--- src/rtl/csd2bin_pipe_pkg.sv ---
// Shared definitions for the pipelined CSD-to-binary converter: digit codes and stage-count helper.
// Used by csd2bin_pipe (optional error detect via CSD2BIN_PIPE_ERR_EN).
package csd2bin_pipe_pkg;

    typedef enum logic [1:0] {
        CSD_ZERO = 2'b00,
        CSD_NEG  = 2'b01,
        CSD_POS  = 2'b10,
        CSD_INV  = 2'b11
    } csd_digit_e;

    // Ceiling divide used to derive the pipeline depth from W and CHUNK.
    function automatic int unsigned ceil_div(input int unsigned a, input int unsigned b);
        return (a + b - 1) / b;
    endfunction

endpackage

--- src/rtl/csd2bin_chunk.sv ---
// One combinational slice of the converter: resolves CW result bits of P + ~N + carry-in.
module csd2bin_chunk #(
    parameter int unsigned CW = 16
) (
    input  logic [CW-1:0] p,
    input  logic [CW-1:0] n,
    input  logic          cin,
    output logic [CW-1:0] sum,
    output logic          cout
);

    logic [CW-1:0] n_inv;

    // Invert at CW bits before widening so the extra carry bit stays zero.
    assign n_inv = ~n;
    assign {cout, sum} = (CW+1)'(p) + (CW+1)'(n_inv) + (CW+1)'(cin);

endmodule

--- src/rtl/csd2bin_pipe.sv ---
// Pipelined CSD to two's-complement converter with valid/ready handshake, CHUNK bits per stage.
// Optional invalid-digit detection when CSD2BIN_PIPE_ERR_EN is defined; out_err is 0 otherwise.
module csd2bin_pipe
    import csd2bin_pipe_pkg::*;
#(
    parameter int unsigned W     = 73,
    parameter int unsigned CHUNK = 16
) (
    input  logic           clk,
    input  logic           rst,
    input  logic           in_valid,
    output logic           in_ready,
    input  logic [2*W-1:0] in_x,
    output logic           out_valid,
    input  logic           out_ready,
    output logic [W-1:0]   out_y,
    output logic           out_err
);

    localparam int unsigned NSTG = ceil_div(W, CHUNK);

    logic adv;

    logic [W-1:0] p_in;
    logic [W-1:0] n_in;

    logic [NSTG-1:0][W-1:0] p_d, n_d, y_d;
    logic [NSTG-1:0][W-1:0] p_q, n_q, y_q;
    logic [NSTG-1:0]        c_d, c_q, v_d, v_q;

    assign adv       = !out_valid || out_ready;
    assign in_ready  = adv;
    assign out_valid = v_q[NSTG-1];
    assign out_y     = y_q[NSTG-1];

    // Split each digit into positive/negative weight bits; invalid codes count as zero.
    always_comb begin
        p_in = '0;
        n_in = '0;
        for (int i = 0; i < int'(W); i++) begin
            unique case (csd_digit_e'(in_x[2*i +: 2]))
                CSD_POS: p_in[i] = 1'b1;
                CSD_NEG: n_in[i] = 1'b1;
                default: ;
            endcase
        end
    end

`ifdef CSD2BIN_PIPE_ERR_EN
    logic            err_in;
    logic [NSTG-1:0] e_d, e_q;

    always_comb begin
        err_in = 1'b0;
        for (int i = 0; i < int'(W); i++) begin
            err_in = err_in | (&in_x[2*i +: 2]);
        end
    end

    assign out_err = e_q[NSTG-1];
`else
    assign out_err = 1'b0;
`endif

    for (genvar k = 0; k < int'(NSTG); k++) begin : g_stg
        localparam int unsigned LO = k * CHUNK;
        localparam int unsigned CW = ((W - LO) < CHUNK) ? (W - LO) : CHUNK;

        logic [W-1:0]  p_s, n_s, y_s, y_nx;
        logic          c_s, v_s;
        logic [CW-1:0] sum;
        logic          cout;

        if (k == 0) begin : g_first
            assign p_s = p_in;
            assign n_s = n_in;
            assign y_s = '0;
            assign c_s = 1'b1;
            assign v_s = in_valid;
`ifdef CSD2BIN_PIPE_ERR_EN
            assign e_d[k] = err_in;
`endif
        end else begin : g_next
            assign p_s = p_q[k-1];
            assign n_s = n_q[k-1];
            assign y_s = y_q[k-1];
            assign c_s = c_q[k-1];
            assign v_s = v_q[k-1];
`ifdef CSD2BIN_PIPE_ERR_EN
            assign e_d[k] = e_q[k-1];
`endif
        end

        csd2bin_chunk #(.CW(CW)) u_chunk (
            .p    (p_s[LO +: CW]),
            .n    (n_s[LO +: CW]),
            .cin  (c_s),
            .sum  (sum),
            .cout (cout)
        );

        // Resolved lower bits ride forward; this stage fills in its own chunk.
        always_comb begin
            y_nx          = y_s;
            y_nx[LO +: CW] = sum;
        end

        assign p_d[k] = p_s;
        assign n_d[k] = n_s;
        assign y_d[k] = y_nx;
        assign c_d[k] = cout;
        assign v_d[k] = v_s;
    end

    // All stages advance together; data registers only load behind a valid word.
    always_ff @(posedge clk or posedge rst) begin
        if (rst) begin
            v_q <= '0;
            c_q <= '0;
            p_q <= '0;
            n_q <= '0;
            y_q <= '0;
        end else if (adv) begin
            v_q <= v_d;
            for (int s = 0; s < int'(NSTG); s++) begin
                if (v_d[s]) begin
                    p_q[s] <= p_d[s];
                    n_q[s] <= n_d[s];
                    y_q[s] <= y_d[s];
                    c_q[s] <= c_d[s];
                end
            end
        end
    end

`ifdef CSD2BIN_PIPE_ERR_EN
    always_ff @(posedge clk or posedge rst) begin
        if (rst) begin
            e_q <= '0;
        end else if (adv) begin
            for (int s = 0; s < int'(NSTG); s++) begin
                if (v_d[s]) begin
                    e_q[s] <= e_d[s];
                end
            end
        end
    end
`endif

    // Already-resolved operand bits and the last carry are kept for regularity but never consumed.
    logic unused_bits;
    assign unused_bits = ^{p_q, n_q, c_q};

endmodule

--- config.mk ---
export PLATFORM = asap7
export DESIGN_NAME = csd2bin_pipe
export DESIGN_NICKNAME = d
export VERILOG_FILES = /design/src/rtl/csd2bin_pipe_pkg.sv /design/src/rtl/csd2bin_chunk.sv /design/src/rtl/csd2bin_pipe.sv
export SDC_FILE = /design/constraint.sdc
export NUM_CORES = 1
export LEC_CHECK = 0
export ABC_AREA = 1
export BUFFER_PORTS_ARGS = -buffer_cell BUFx2_ASAP7_75t_R
export CORE_MARGIN = 1
export CORE_UTILIZATION = 35
export CORNER = BC
export DETAILED_ROUTE_END_ITERATION = 10
export GPL_TIMING_DRIVEN = 0
export SYNTH_ARGS = -nofsm -noshare
export SYNTH_HDL_FRONTEND = slang
export SYNTH_SLANG_ARGS = --single-unit
export TNS_END_PERCENT = 100
--- constraint.sdc ---
# times in ps, capacitances in fF
create_clock -name clk -period 1360 [get_ports clk]
set_input_delay 272 -clock clk [delete_from_list [all_inputs] [get_ports clk]]
set_output_delay 272 -clock clk [all_outputs]
set_load 5 [all_outputs]
# After elaboration in Yosys (flattened, before gate mapping)
# Cells that the tools add are included.
totals:
  register_bits: 826
  in_bits: 150
  out_inout_bits: 76
  wordCells: 332
op_classes:
  addsub: 10
  n_eq_ne: 146
  n_mux: 146
  n_bitwise: 5
  n_reduce_logical: 7
op_table:
  columns: ["operator", "n"]
  rows:
  - ["$eq 2x1->1 const B", 73]
  - ["$eq 2x2->1 const B", 73]
  - ["$mux 1", 146]
  - ["$add 16x16->17", 4]
  - ["$not 16->16", 4]
  - ["$add 17x1->17", 3]
  - ["$add 17x1->17 const B", 1]
  - ["$reduce_and 2->1", 5]
  - ["$add 9x1->9", 1]
  - ["$add 9x9->9", 1]
  - ["$not 9->9", 1]
  - ["$logic_not 1->1", 1]
  - ["$logic_or 1x1->1", 1]

# Depth between registers and ports, before layout
# Gate-level depths: netlist (run 1).
logic_depth:
  ltp_word: 5
  depth_mapped: 12
  depth_no_buf: 12

# Modules after synthesis
# Synthesis (run 1) repeated with hierarchy kept, for this count alone.
hier_totals:
  hier_cells: 3896
  area_unflattened_um2: 492.571
by_module_without_submodules:
  columns: ["module", "instances", "cells_per_inst", "area_per_inst_um2", "seq_area_each_um2"]
  rows:
  - ["csd2bin_pipe", 1, 2904, 385.306, 191.814]
  - ["csd2bin_chunk at g_stg[0].u_chunk ...", 4, 225, 24.392, 0.000]
  - ["csd2bin_chunk at g_stg[4].u_chunk", 1, 92, 9.696, 0.000]

# Least setup slack after synthesis (run 1)
# Ideal clock, no wire load.
synth_path:
  path_type: "in2out"
  startpoint: "in out_ready"
  endpoint: "out in_ready"
  t_arrival_ps: 356.9
  t_required_ps: 1088.0
  setup_slack_ps: 731.1
  cell_stages: 4
  path_buffers: 2
  cell_sequence: "NOR2x2 -> INVx2 -> BUFx2 -> BUFx2"
synth_between:
  elab_chain_cells: 1
synth_lines:
  columns: ["element", "line", "text"]
  rows:
  - ["start, declared", "csd2bin_pipe.sv:15", "input logic out_ready,"]
  - ["$logic_or 1x1->1", "csd2bin_pipe.sv:31", "assign adv = !out_valid || out_ready;"]
  - ["end, declared", "csd2bin_pipe.sv:12", "output logic in_ready,"]
# No other way between the ends.

# Worst setup path after layout (run 1)
# Ends and elaborated chain as after synthesis.

==> run metrics, run 1 <==
asr flop ratio synth=100%; crit start category=primary input; Worst Max-Slew Pin Slew=123 ps; GR Util M2=20.3%; RSZ-0062 raised after global routing=false; H-tree Lvls=1; CP Cell Sequence=BUFx2 > NOR2x2 > INVx2 > BUFx2 > BUFx2 > BUFx2; M3 Use GR=15.1%; vias per cell=6.28; YS warnings=1; Tot GR Track Use=7.99%; P per Cell Area=6870 nW/µm²; Filler cells=5744; Tcrit/Tclk final=51.1%; M4 usage=2.05%; most used cells in the layout excluding fill and tap cells=INVx1, DFFASRHQNx1, TIEHIx1; synthesized area per cell=0.138 µm²; Clk Tree Root Cell=BUFx8; CTS resizes=0; total CTS buffers=26; clk sink count=506; Required @ worst endpoint=1088 ps; Pleak=202 nW; Top FF cell, synth=DFFASRHQNx1; Nets=3734; design area=450 µm²; Hold WC Path Type=reg2reg; Max Cap Viol=0; Slowest-stage cell, CP=BUFx2; most frequent CP cell=BUFx2; TritonCTS clock tree=done; number of global-route vias before repair=22600; Fmax achieved=1440 MHz; post-synthesis cell area=388 µm²; register area=192 µm²; CP delay by family, top=buffers and inverters; Detailed Route WL=8.19 mm; Crit Path Class=in2out; Post-CTS Repair Setup Buffers=0; largest net degree at the start of global routing=59; # port buffers=223; post-placement cell area=439 µm²; IR drop worst, VDD=2110 µV; row count=123; Antenna diodes=0; gpl congestion=0.558; via count=24500; Core Region=1100 µm²; Iter 0 DRT Violations=544; Initial DRT Pass Iterations=4; distinct cell type count after synthesis=36; CP Max Fanout=10; Clock Latency Late Sink=81 ps; wire per inst=2.10 µm; Mapped Cells=2808; DRT antenna net count=0; final clock skew=11.5 ps; Starting Density=35.1%; share of post-route cells with drive strength above 1=16.6%; boundary pin count=226; CP Capture Type=output pin; WHS=30.2 ps; Residual DRC=0; Rel. slew slack=61.5%; HPWL Detailed=6.71 mm; Pins Over Slew Limit=0; grt total ovfl=0; area of the multi-input gates=162 µm²; Final Hold Fails=0; outcome=finished, final reports clean; most common cell after layout, fill and taps aside=INVx1; hold_buf cts=0; post-synthesis sequential area ratio=49.4%; die area=1250 µm²; Buf/Inv on CP=5; Most Crowded Layer GR=M2; CP max stage delay=33 ps; WP data arrival=423 ps; Layout area overhead=16.0%; first-pass GRT wire length=12.6 mm; Die X=35.3 µm; Final Critical Period=695 ps; clock slew at reported path FFs=18 ps; DIE HEIGHT=35.3 µm; CTS Buffer Depth=3; Setup Viol. Count Final=0; Seq cells post-synth=506
cells in the mapped netlist, types with 4 or more instances:
cell         count  area, µm²
AND2x2          25       2.19
AND3x1         109       9.54
AO21x1         475       41.6
AOI21x1         72       8.40
AOI22x1          4      0.583
BUFx2           91       6.63
BUFx3           21       1.84
DFFASRHQNx1    506        192
FAx1            10       2.04
INVx1          536       23.4
INVx2           28       1.63
MAJx2            7      0.919
NAND2x1        158       13.8
NAND2x2         11       1.60
NOR2x1         376       32.9
NOR2x2          19       2.77
NOR3x1          11       1.76
OA21x2          18       1.84
OAI21x1        193       22.5
OAI22x1          5      0.729
OR2x2            4      0.350
OR3x1           12       1.05
XNOR2x1         17       2.97
XNOR2x2         31       4.97
XOR2x2          50       8.02
worst reg2reg max path, delay by kind of cell (launching register included):
family / cells / stage delay, ps
AOI/OAI and AO/OA: 1 / 13
buffers and inverters: 3 / 88
DFF: 1 / 50
and+or+nand+nor: 3 / 79
flip-flops by register name, indices dropped and copies added (netlist names):
signal / count
c_q: 4
g_stg.n_s: 132
g_stg.p_s: 132
g_stg.y_s: 160
out_y: 73
v_q: 5
per-layer routing:
metal / routed length, µm / vias up
M1: - / 9671
M2: 3540 / 13700
M3: 3690 / 949
M4: 654 / 156
M5: 313 / 0
M6: 0 / 0
M7: 0 / -
path summary, 6_finish.rpt:
kind                                 startpoint          endpoint  slack (ps)  depth (start not counted)
worst max-delay path                  out_ready          in_ready         665                          6
worst min-delay path            g_stg[2].y_s[6]   g_stg[3].y_s[6]          30                          1
worst max register to register           v_q[4]  g_stg[1].p_s[55]        1112                          7
worst min register to register  g_stg[2].y_s[6]   g_stg[3].y_s[6]          30                          1
max in group asynchronous                   rst  g_stg[1].p_s[44]         935                          6
min in group asynchronous                   rst          out_y[3]         210                          2
cells by family after synthesis:
family,Yosys count,share of synthesized area [%]
compound gates,770,19.6
simple gates,733,17.3
buf+inv,681,8.77
flops,506,49.4
xor+xnor,99,4.16
fa+ha+maj,17,0.762
other cells,2,0.0225
final cells by class:
| cell class | instances | area share, % |
|---|---|---|
| buffer | 115 | 1.96 |
| tap | 308 | 1.99 |
| sequential | 506 | 42.6 |
| tie | 507 | 4.92 |
| multi-input combinational | 1619 | 36.0 |
| clock inverter | 10 | 0.304 |
| clock buffer | 38 | 2.30 |
| inverter | 566 | 5.61 |
| timing repair buffer | 233 | 4.32 |
through the flow:
step	util, %	instances	setup slack, ps	power (W)	TNS, ps
6_report	40.8	3902	665	0.00309	0
5_1_grt	40.8	3902	656	0.00322	0
4_1_cts	40.8	3902	663	0.00312	0
3_5_place_dp	39.7	3854	663	0.00270	0
3_3_place_gp	39.4	3844	-226	0.00271	-82187
2_1_floorplan	-	3313	114	0.00248	0
report_power, final:
part / total [W] / switching [W] / internal [W]
combinational: 0.00167 / 0.000980 / 0.000691
sequential: 0.00100 / 0.000181 / 0.000821
clock: 0.000421 / 0.000200 / 0.000221
Power figures use the tool's default switching activity.
==> run 2: changes to the inputs <==
Clock period 1360 ps to 596 ps, I/O delays scaled along.
==> run metrics, run 2 (synthesis gave the netlist of run 1 again) <==
outcome=finished with violations; failing checks=max-slew violations; Worst Max-Slew Pin Slew=329 ps (+206 ps); die area=1250 µm² (unchanged); via count=24800 (+1.3%); CP Capture Type=output pin; Residual DRC=0 (unchanged); design area=448 µm² (-0.49%); row count=123 (unchanged); Final Hold Fails=0 (unchanged); CP Max Fanout=10 (unchanged); setup TNS=0 ps (unchanged); number of global-route vias before repair=22400 (-1.2%); # port buffers=223 (unchanged); grt total ovfl=0 (unchanged); max FFs per register=160 (unchanged); vias per cell=6.38 (+1.5%); crit start category=register; Final Critical Period=393 ps; Post-CTS Repair Setup Buffers=0 (unchanged); share of post-route cells with drive strength above 1=16.4% (-0.19 points); largest net degree at the start of global routing=147 (+150%); P per Cell Area=15700 nW/µm² (+130%); Pleak=200 nW (-0.99%); crit path to=in_ready; Filler cells=5748 (+0.070%); Detailed Route WL=8.23 mm (+0.46%); Layout area overhead=15.5%; Setup Viol. Count Final=0 (unchanged); Worst path depth=5 (-1); total CTS buffers=26 (unchanged); wire per inst=2.11 µm (+0.67%); RSZ-0062 raised after global routing=false; Required @ worst endpoint=477 ps (-611 ps); Rel. slew slack=-2.72% (-64 points); WP data arrival=274 ps (-150 ps); RR Endpoint=g_stg[1].p_s[68]; Tcrit/Tclk final=65.9%; clock slew at reported path FFs=17 ps (-2 ps); Hold WC Path Type=reg2reg; Die X=35.3 µm (unchanged); clk sink count=506 (unchanged); Clock Latency Late Sink=78 ps (-2 ps); CP max stage delay=50 ps (+16 ps); Core Region=1100 µm² (unchanged); CTS Buffer Depth=3 (unchanged); IR drop worst, VDD=4720 µV (+120%); final clock skew=9.00 ps (-2.53 ps); R2R Path Start=v_q[4]; Reg2Reg Setup Slack=347 ps (-765 ps); HPWL Detailed=6.61 mm (-1.5%); Final Util=40.6% (-0.20 points); CP delay by family, top=buffers and inverters; Initial DRT Pass Iterations=4 (unchanged); DRT antenna net count=0 (unchanged); most used cells in the layout excluding fill and tap cells=INVx1, DFFASRHQNx1, TIEHIx1; Antenna diodes=0 (unchanged); Clk Tree Root Cell=BUFx8; Total Power=0.00706 W (+130%); Fmax achieved=2550 MHz; R2R depth=7 (unchanged); Crit Path Class=reg2out; most frequent CP cell=BUFx2; hold_buf cts=0 (unchanged); Pins Over Slew Limit=15 (+15); CTS resizes=0 (unchanged); Max Cap Viol=0 (unchanged); TritonCTS clock tree=done; first-pass GRT wire length=12.5 mm (-0.82%); Iter 0 DRT Violations=499 (-8.3%); CP Cell Sequence=NOR2x2 > INVx2 > BUFx2 > BUFx2 > BUFx2; Tot GR Track Use=7.94% (-0.049 points); Starting Density=35.1% (unchanged); gpl congestion=0.554 (-0.79%); H-tree Lvls=1 (unchanged); Buf/Inv on CP=4 (-1); CP Launch Point=v_q[4]; Nets=3727 (-0.19%); most common cell after layout, fill and taps aside=INVx1; boundary pin count=226 (unchanged); DIE HEIGHT=35.3 µm (unchanged); Slowest-stage cell, CP=DFFASRHQNx1; post-placement cell area=437 µm² (-0.41%)
-- run 2: final cells by class --
class	count	area, µm²	share of cell area (%)
sequential	506	192	42.8
multi-input combinational	1619	162	36.2
inverter	566	25.4	5.66
tie	507	22.2	4.95
timing repair buffer	226	17.6	3.92
clock buffer	38	10.2	2.28
tap	308	8.98	2.00
buffer	115	8.82	1.97
clock inverter	9	1.08	0.241
-- run 2: through the flow --
| step | hold slack, ps | cells | setup slack, ps |
|---|---|---|---|
| after floorplan | 36.8 | 3313 | 157 |
| after global placement | 37.6 | 3844 | -15.0 |
| after detailed placement | 37.8 | 3847 | 205 |
| after CTS | 31.9 | 3894 | 194 |
| after global routing | 32.8 | 3894 | 185 |
| final | 33.4 | 3894 | 203 |
-- run 2: power breakdown --
| part | switching (W) | leakage (nW) | internal (W) |
|---|---|---|---|
| Combinational | 0.00224 | 133 | 0.00157 |
| Clock | 0.000453 | 10.8 | 0.000496 |
| Sequential | 0.000415 | 55.7 | 0.00188 |
| Total | 0.00311 | 200 | 0.00395 |
-- run 2: metal layers --
layer,GRT usage (%),routed length (µm)
M5,1.97,311
M3,15.0,3720
M2,20.2,3540
M4,2.04,660
M7,0,0
M6,0,0
-- run 2: how the worst min path moves through the flow --
stage	from	end	slack, ps	depth (start not counted)
final	g_stg[2].n_s[68]	g_stg[3].n_s[68]	33	1
after global placement	g_stg[1].y_s[10]	g_stg[2].y_s[10]	38	1
after global routing	g_stg[2].y_s[5]	g_stg[3].y_s[5]	33	1
after CTS	g_stg[2].n_s[70]	g_stg[3].n_s[70]	32	1
after detailed placement	g_stg[2].y_s[5]	g_stg[3].y_s[5]	38	1
after floorplan	g_stg[3].p_s[72]	g_stg[4].p_s[72]	37	1
==> run 3: changes to the inputs <==
Clock period 596 ps to 380 ps, I/O delays scaled along.
==> run metrics, run 3 (synthesis gave the netlist of run 1 again) <==
wl on M2=3.56 mm (+0.48%); CTS resizes=0 (unchanged); Nets=3731 (+0.11%); most common cell after layout, fill and taps aside=INVx1; RSZ-0062 raised after global routing=false; HPWL Detailed=6.62 mm (+0.18%); Reg2Reg Setup Slack=125 ps (-222 ps); max FFs per register=160 (unchanged); M4 wire length=617 µm (-6.5%); Pleak=201 nW (+0.51%); net load switching power=0.00489 W (+57%); # port buffers=223 (unchanged); final clock skew=8.45 ps (-0.548 ps); CP Cell Sequence=NOR2x2 > INVx2 > BUFx2 > BUFx2 > BUFx2; Setup Viol. Count Final=0 (unchanged); total CTS buffers=27 (+3.8%); Iter 0 DRT Violations=475 (-4.8%); Clk Tree Root Cell=BUFx8; hold_buf cts=0 (unchanged); via count=24700 (-0.48%); most frequent CP cell=BUFx2; die area=1250 µm² (unchanged); Pins Over Slew Limit=27 (+12); H-tree Lvls=1 (unchanged); TritonCTS clock tree=done; Final WS setup=27.6 ps (-176 ps); M3 wire len=3.73 mm (+0.35%); Placed Cells=3848 (+0.026%); P per Cell Area=24600 nW/µm² (+56%); Initial DRT Pass Iterations=4 (unchanged); post-placement cell area=437 µm² (about the same); Worst Max-Slew Pin Slew=339 ps (+9.88 ps); Buf/Inv on CP=4 (unchanged); Layout area overhead=15.8%; CP max stage delay=49 ps (about the same); Residual DRC=0 (unchanged); clock slew at reported path FFs=15 ps (-2 ps); Detailed Route WL=8.23 mm (about the same); Antenna diodes=0 (unchanged); Required @ worst endpoint=304 ps (-173 ps); Finished Layout Cells=3899 (+0.13%); Fmax achieved=2840 MHz; grt total ovfl=0 (unchanged); most used cells in the layout excluding fill and tap cells=INVx1, DFFASRHQNx1, TIEHIx1; switching part of the total=44.2% (+0.17 points); vias per cell=6.34 (-0.60%); failing checks=max-slew violations; wire per inst=2.11 µm (-0.10%); dpl ws=72.3 ps (-133 ps); largest net degree at the start of global routing=127 (-14%); Logic pwr share=54.1% (about the same); Final Hold Fails=0 (unchanged); Slowest-stage cell, CP=DFFASRHQNx1; clk sink count=506 (unchanged); Tot GR Track Use=8.02% (+0.078 points); DIE HEIGHT=35.3 µm (unchanged); Die X=35.3 µm (unchanged); CP delay by family, top=buffers and inverters; IR drop worst, VDD=8160 µV (+73%); boundary pin count=226 (unchanged); Starting Density=35.1% (unchanged); design area=449 µm² (+0.26%); Post-CTS Repair Setup Buffers=0 (unchanged); crit start category=register; Crit Path Class=reg2out; clock network power share=13.5% (about the same); number of global-route vias before repair=22700 (+1.4%); Core Region=1100 µm² (unchanged); first-pass GRT wire length=12.7 mm (+1.2%); CP Capture Type=output pin; CP Max Fanout=10 (unchanged); setup TNS=0 ps (unchanged); row count=123 (unchanged); gpl congestion=0.550 (-0.63%); share of post-route cells with drive strength above 1=16.5% (+0.12 points); WP data arrival=276 ps (+3 ps); Tcrit/Tclk final=92.7%; WHS=11.7 ps (-21.7 ps); Hold WC Path Type=in2async; DRT antenna net count=0 (unchanged); Seq pwr share=32.5% (about the same); CTS Buffer Depth=3 (unchanged); Final Critical Period=352 ps; Clock Latency Late Sink=78 ps (about the same); Rel. slew slack=-5.81% (-3.1 points); Internal=0.00617 W (+56%); Max Cap Viol=0 (unchanged); outcome=finished with violations
run 3: changes by cell type in the layout (fill, tap and decap cells not counted), sizes merged:
cell	before	now
BUF	379	378
CKINVDC	1	2
INV	574	579
run 3: worst paths after layout:
kind | end | cells past startpoint | startpoint
max in group asynchronous | g_stg[2].p_s[42] | 6 | rst
setup reg to reg | g_stg[1].p_s[68] | 7 | v_q[4]
min in group clk | g_stg[1].p_s[25] | 3 | in_x[50]
setup / recovery | in_ready | 5 | v_q[4]
hold reg to reg | g_stg[4].p_s[65] | 1 | g_stg[3].p_s[65]
hold / removal | out_y[6] | 2 | rst
run 3: final cells by class:
| type | instances | area (µm²) |
|---|---|---|
| Tap cell | 308 | 8.98 |
| Clock buffer | 34 | 9.74 |
| Sequential cell | 506 | 192 |
| Timing Repair Buffer | 229 | 18.5 |
| Inverter | 566 | 25.4 |
| Buffer | 115 | 8.82 |
| Clock inverter | 15 | 1.78 |
| Multi-Input combinational cell | 1619 | 162 |
| Fill cell | 5736 | 655 |
| Tie cell | 507 | 22.2 |
run 3: power by group through the flow:
stage	sequential [W]	clock (W)	combinational, W
floorplan	0.00356	0	0.00525
global placement	0.00366	0	0.00598
detailed placement	0.00364	0	0.00602
CTS	0.00360	0.00151	0.00603
global route	0.00364	0.00157	0.00633
finish	0.00359	0.00149	0.00598
run 3: stage by stage:
| stage | utilization, % | power [W] |
|---|---|---|
| 6_report | 40.7 | 0.0111 |
| 4_1_cts | 40.6 | 0.0111 |
| 3_3_place_gp | 39.4 | 0.00964 |
| 5_1_grt | 40.7 | 0.0115 |
| 3_5_place_dp | 39.6 | 0.00967 |
| 2_1_floorplan | - | 0.00881 |
run 3: metal layers:
metal	vias to the layer above	global-route usage (%)	part of all wire, %
M2	13900	20.6	43
M6	0	0	0
M7	-	0	0
M4	167	1.90	7.5
M1	9667	-	-
M5	0	2.04	4.0
M3	949	15.1	45
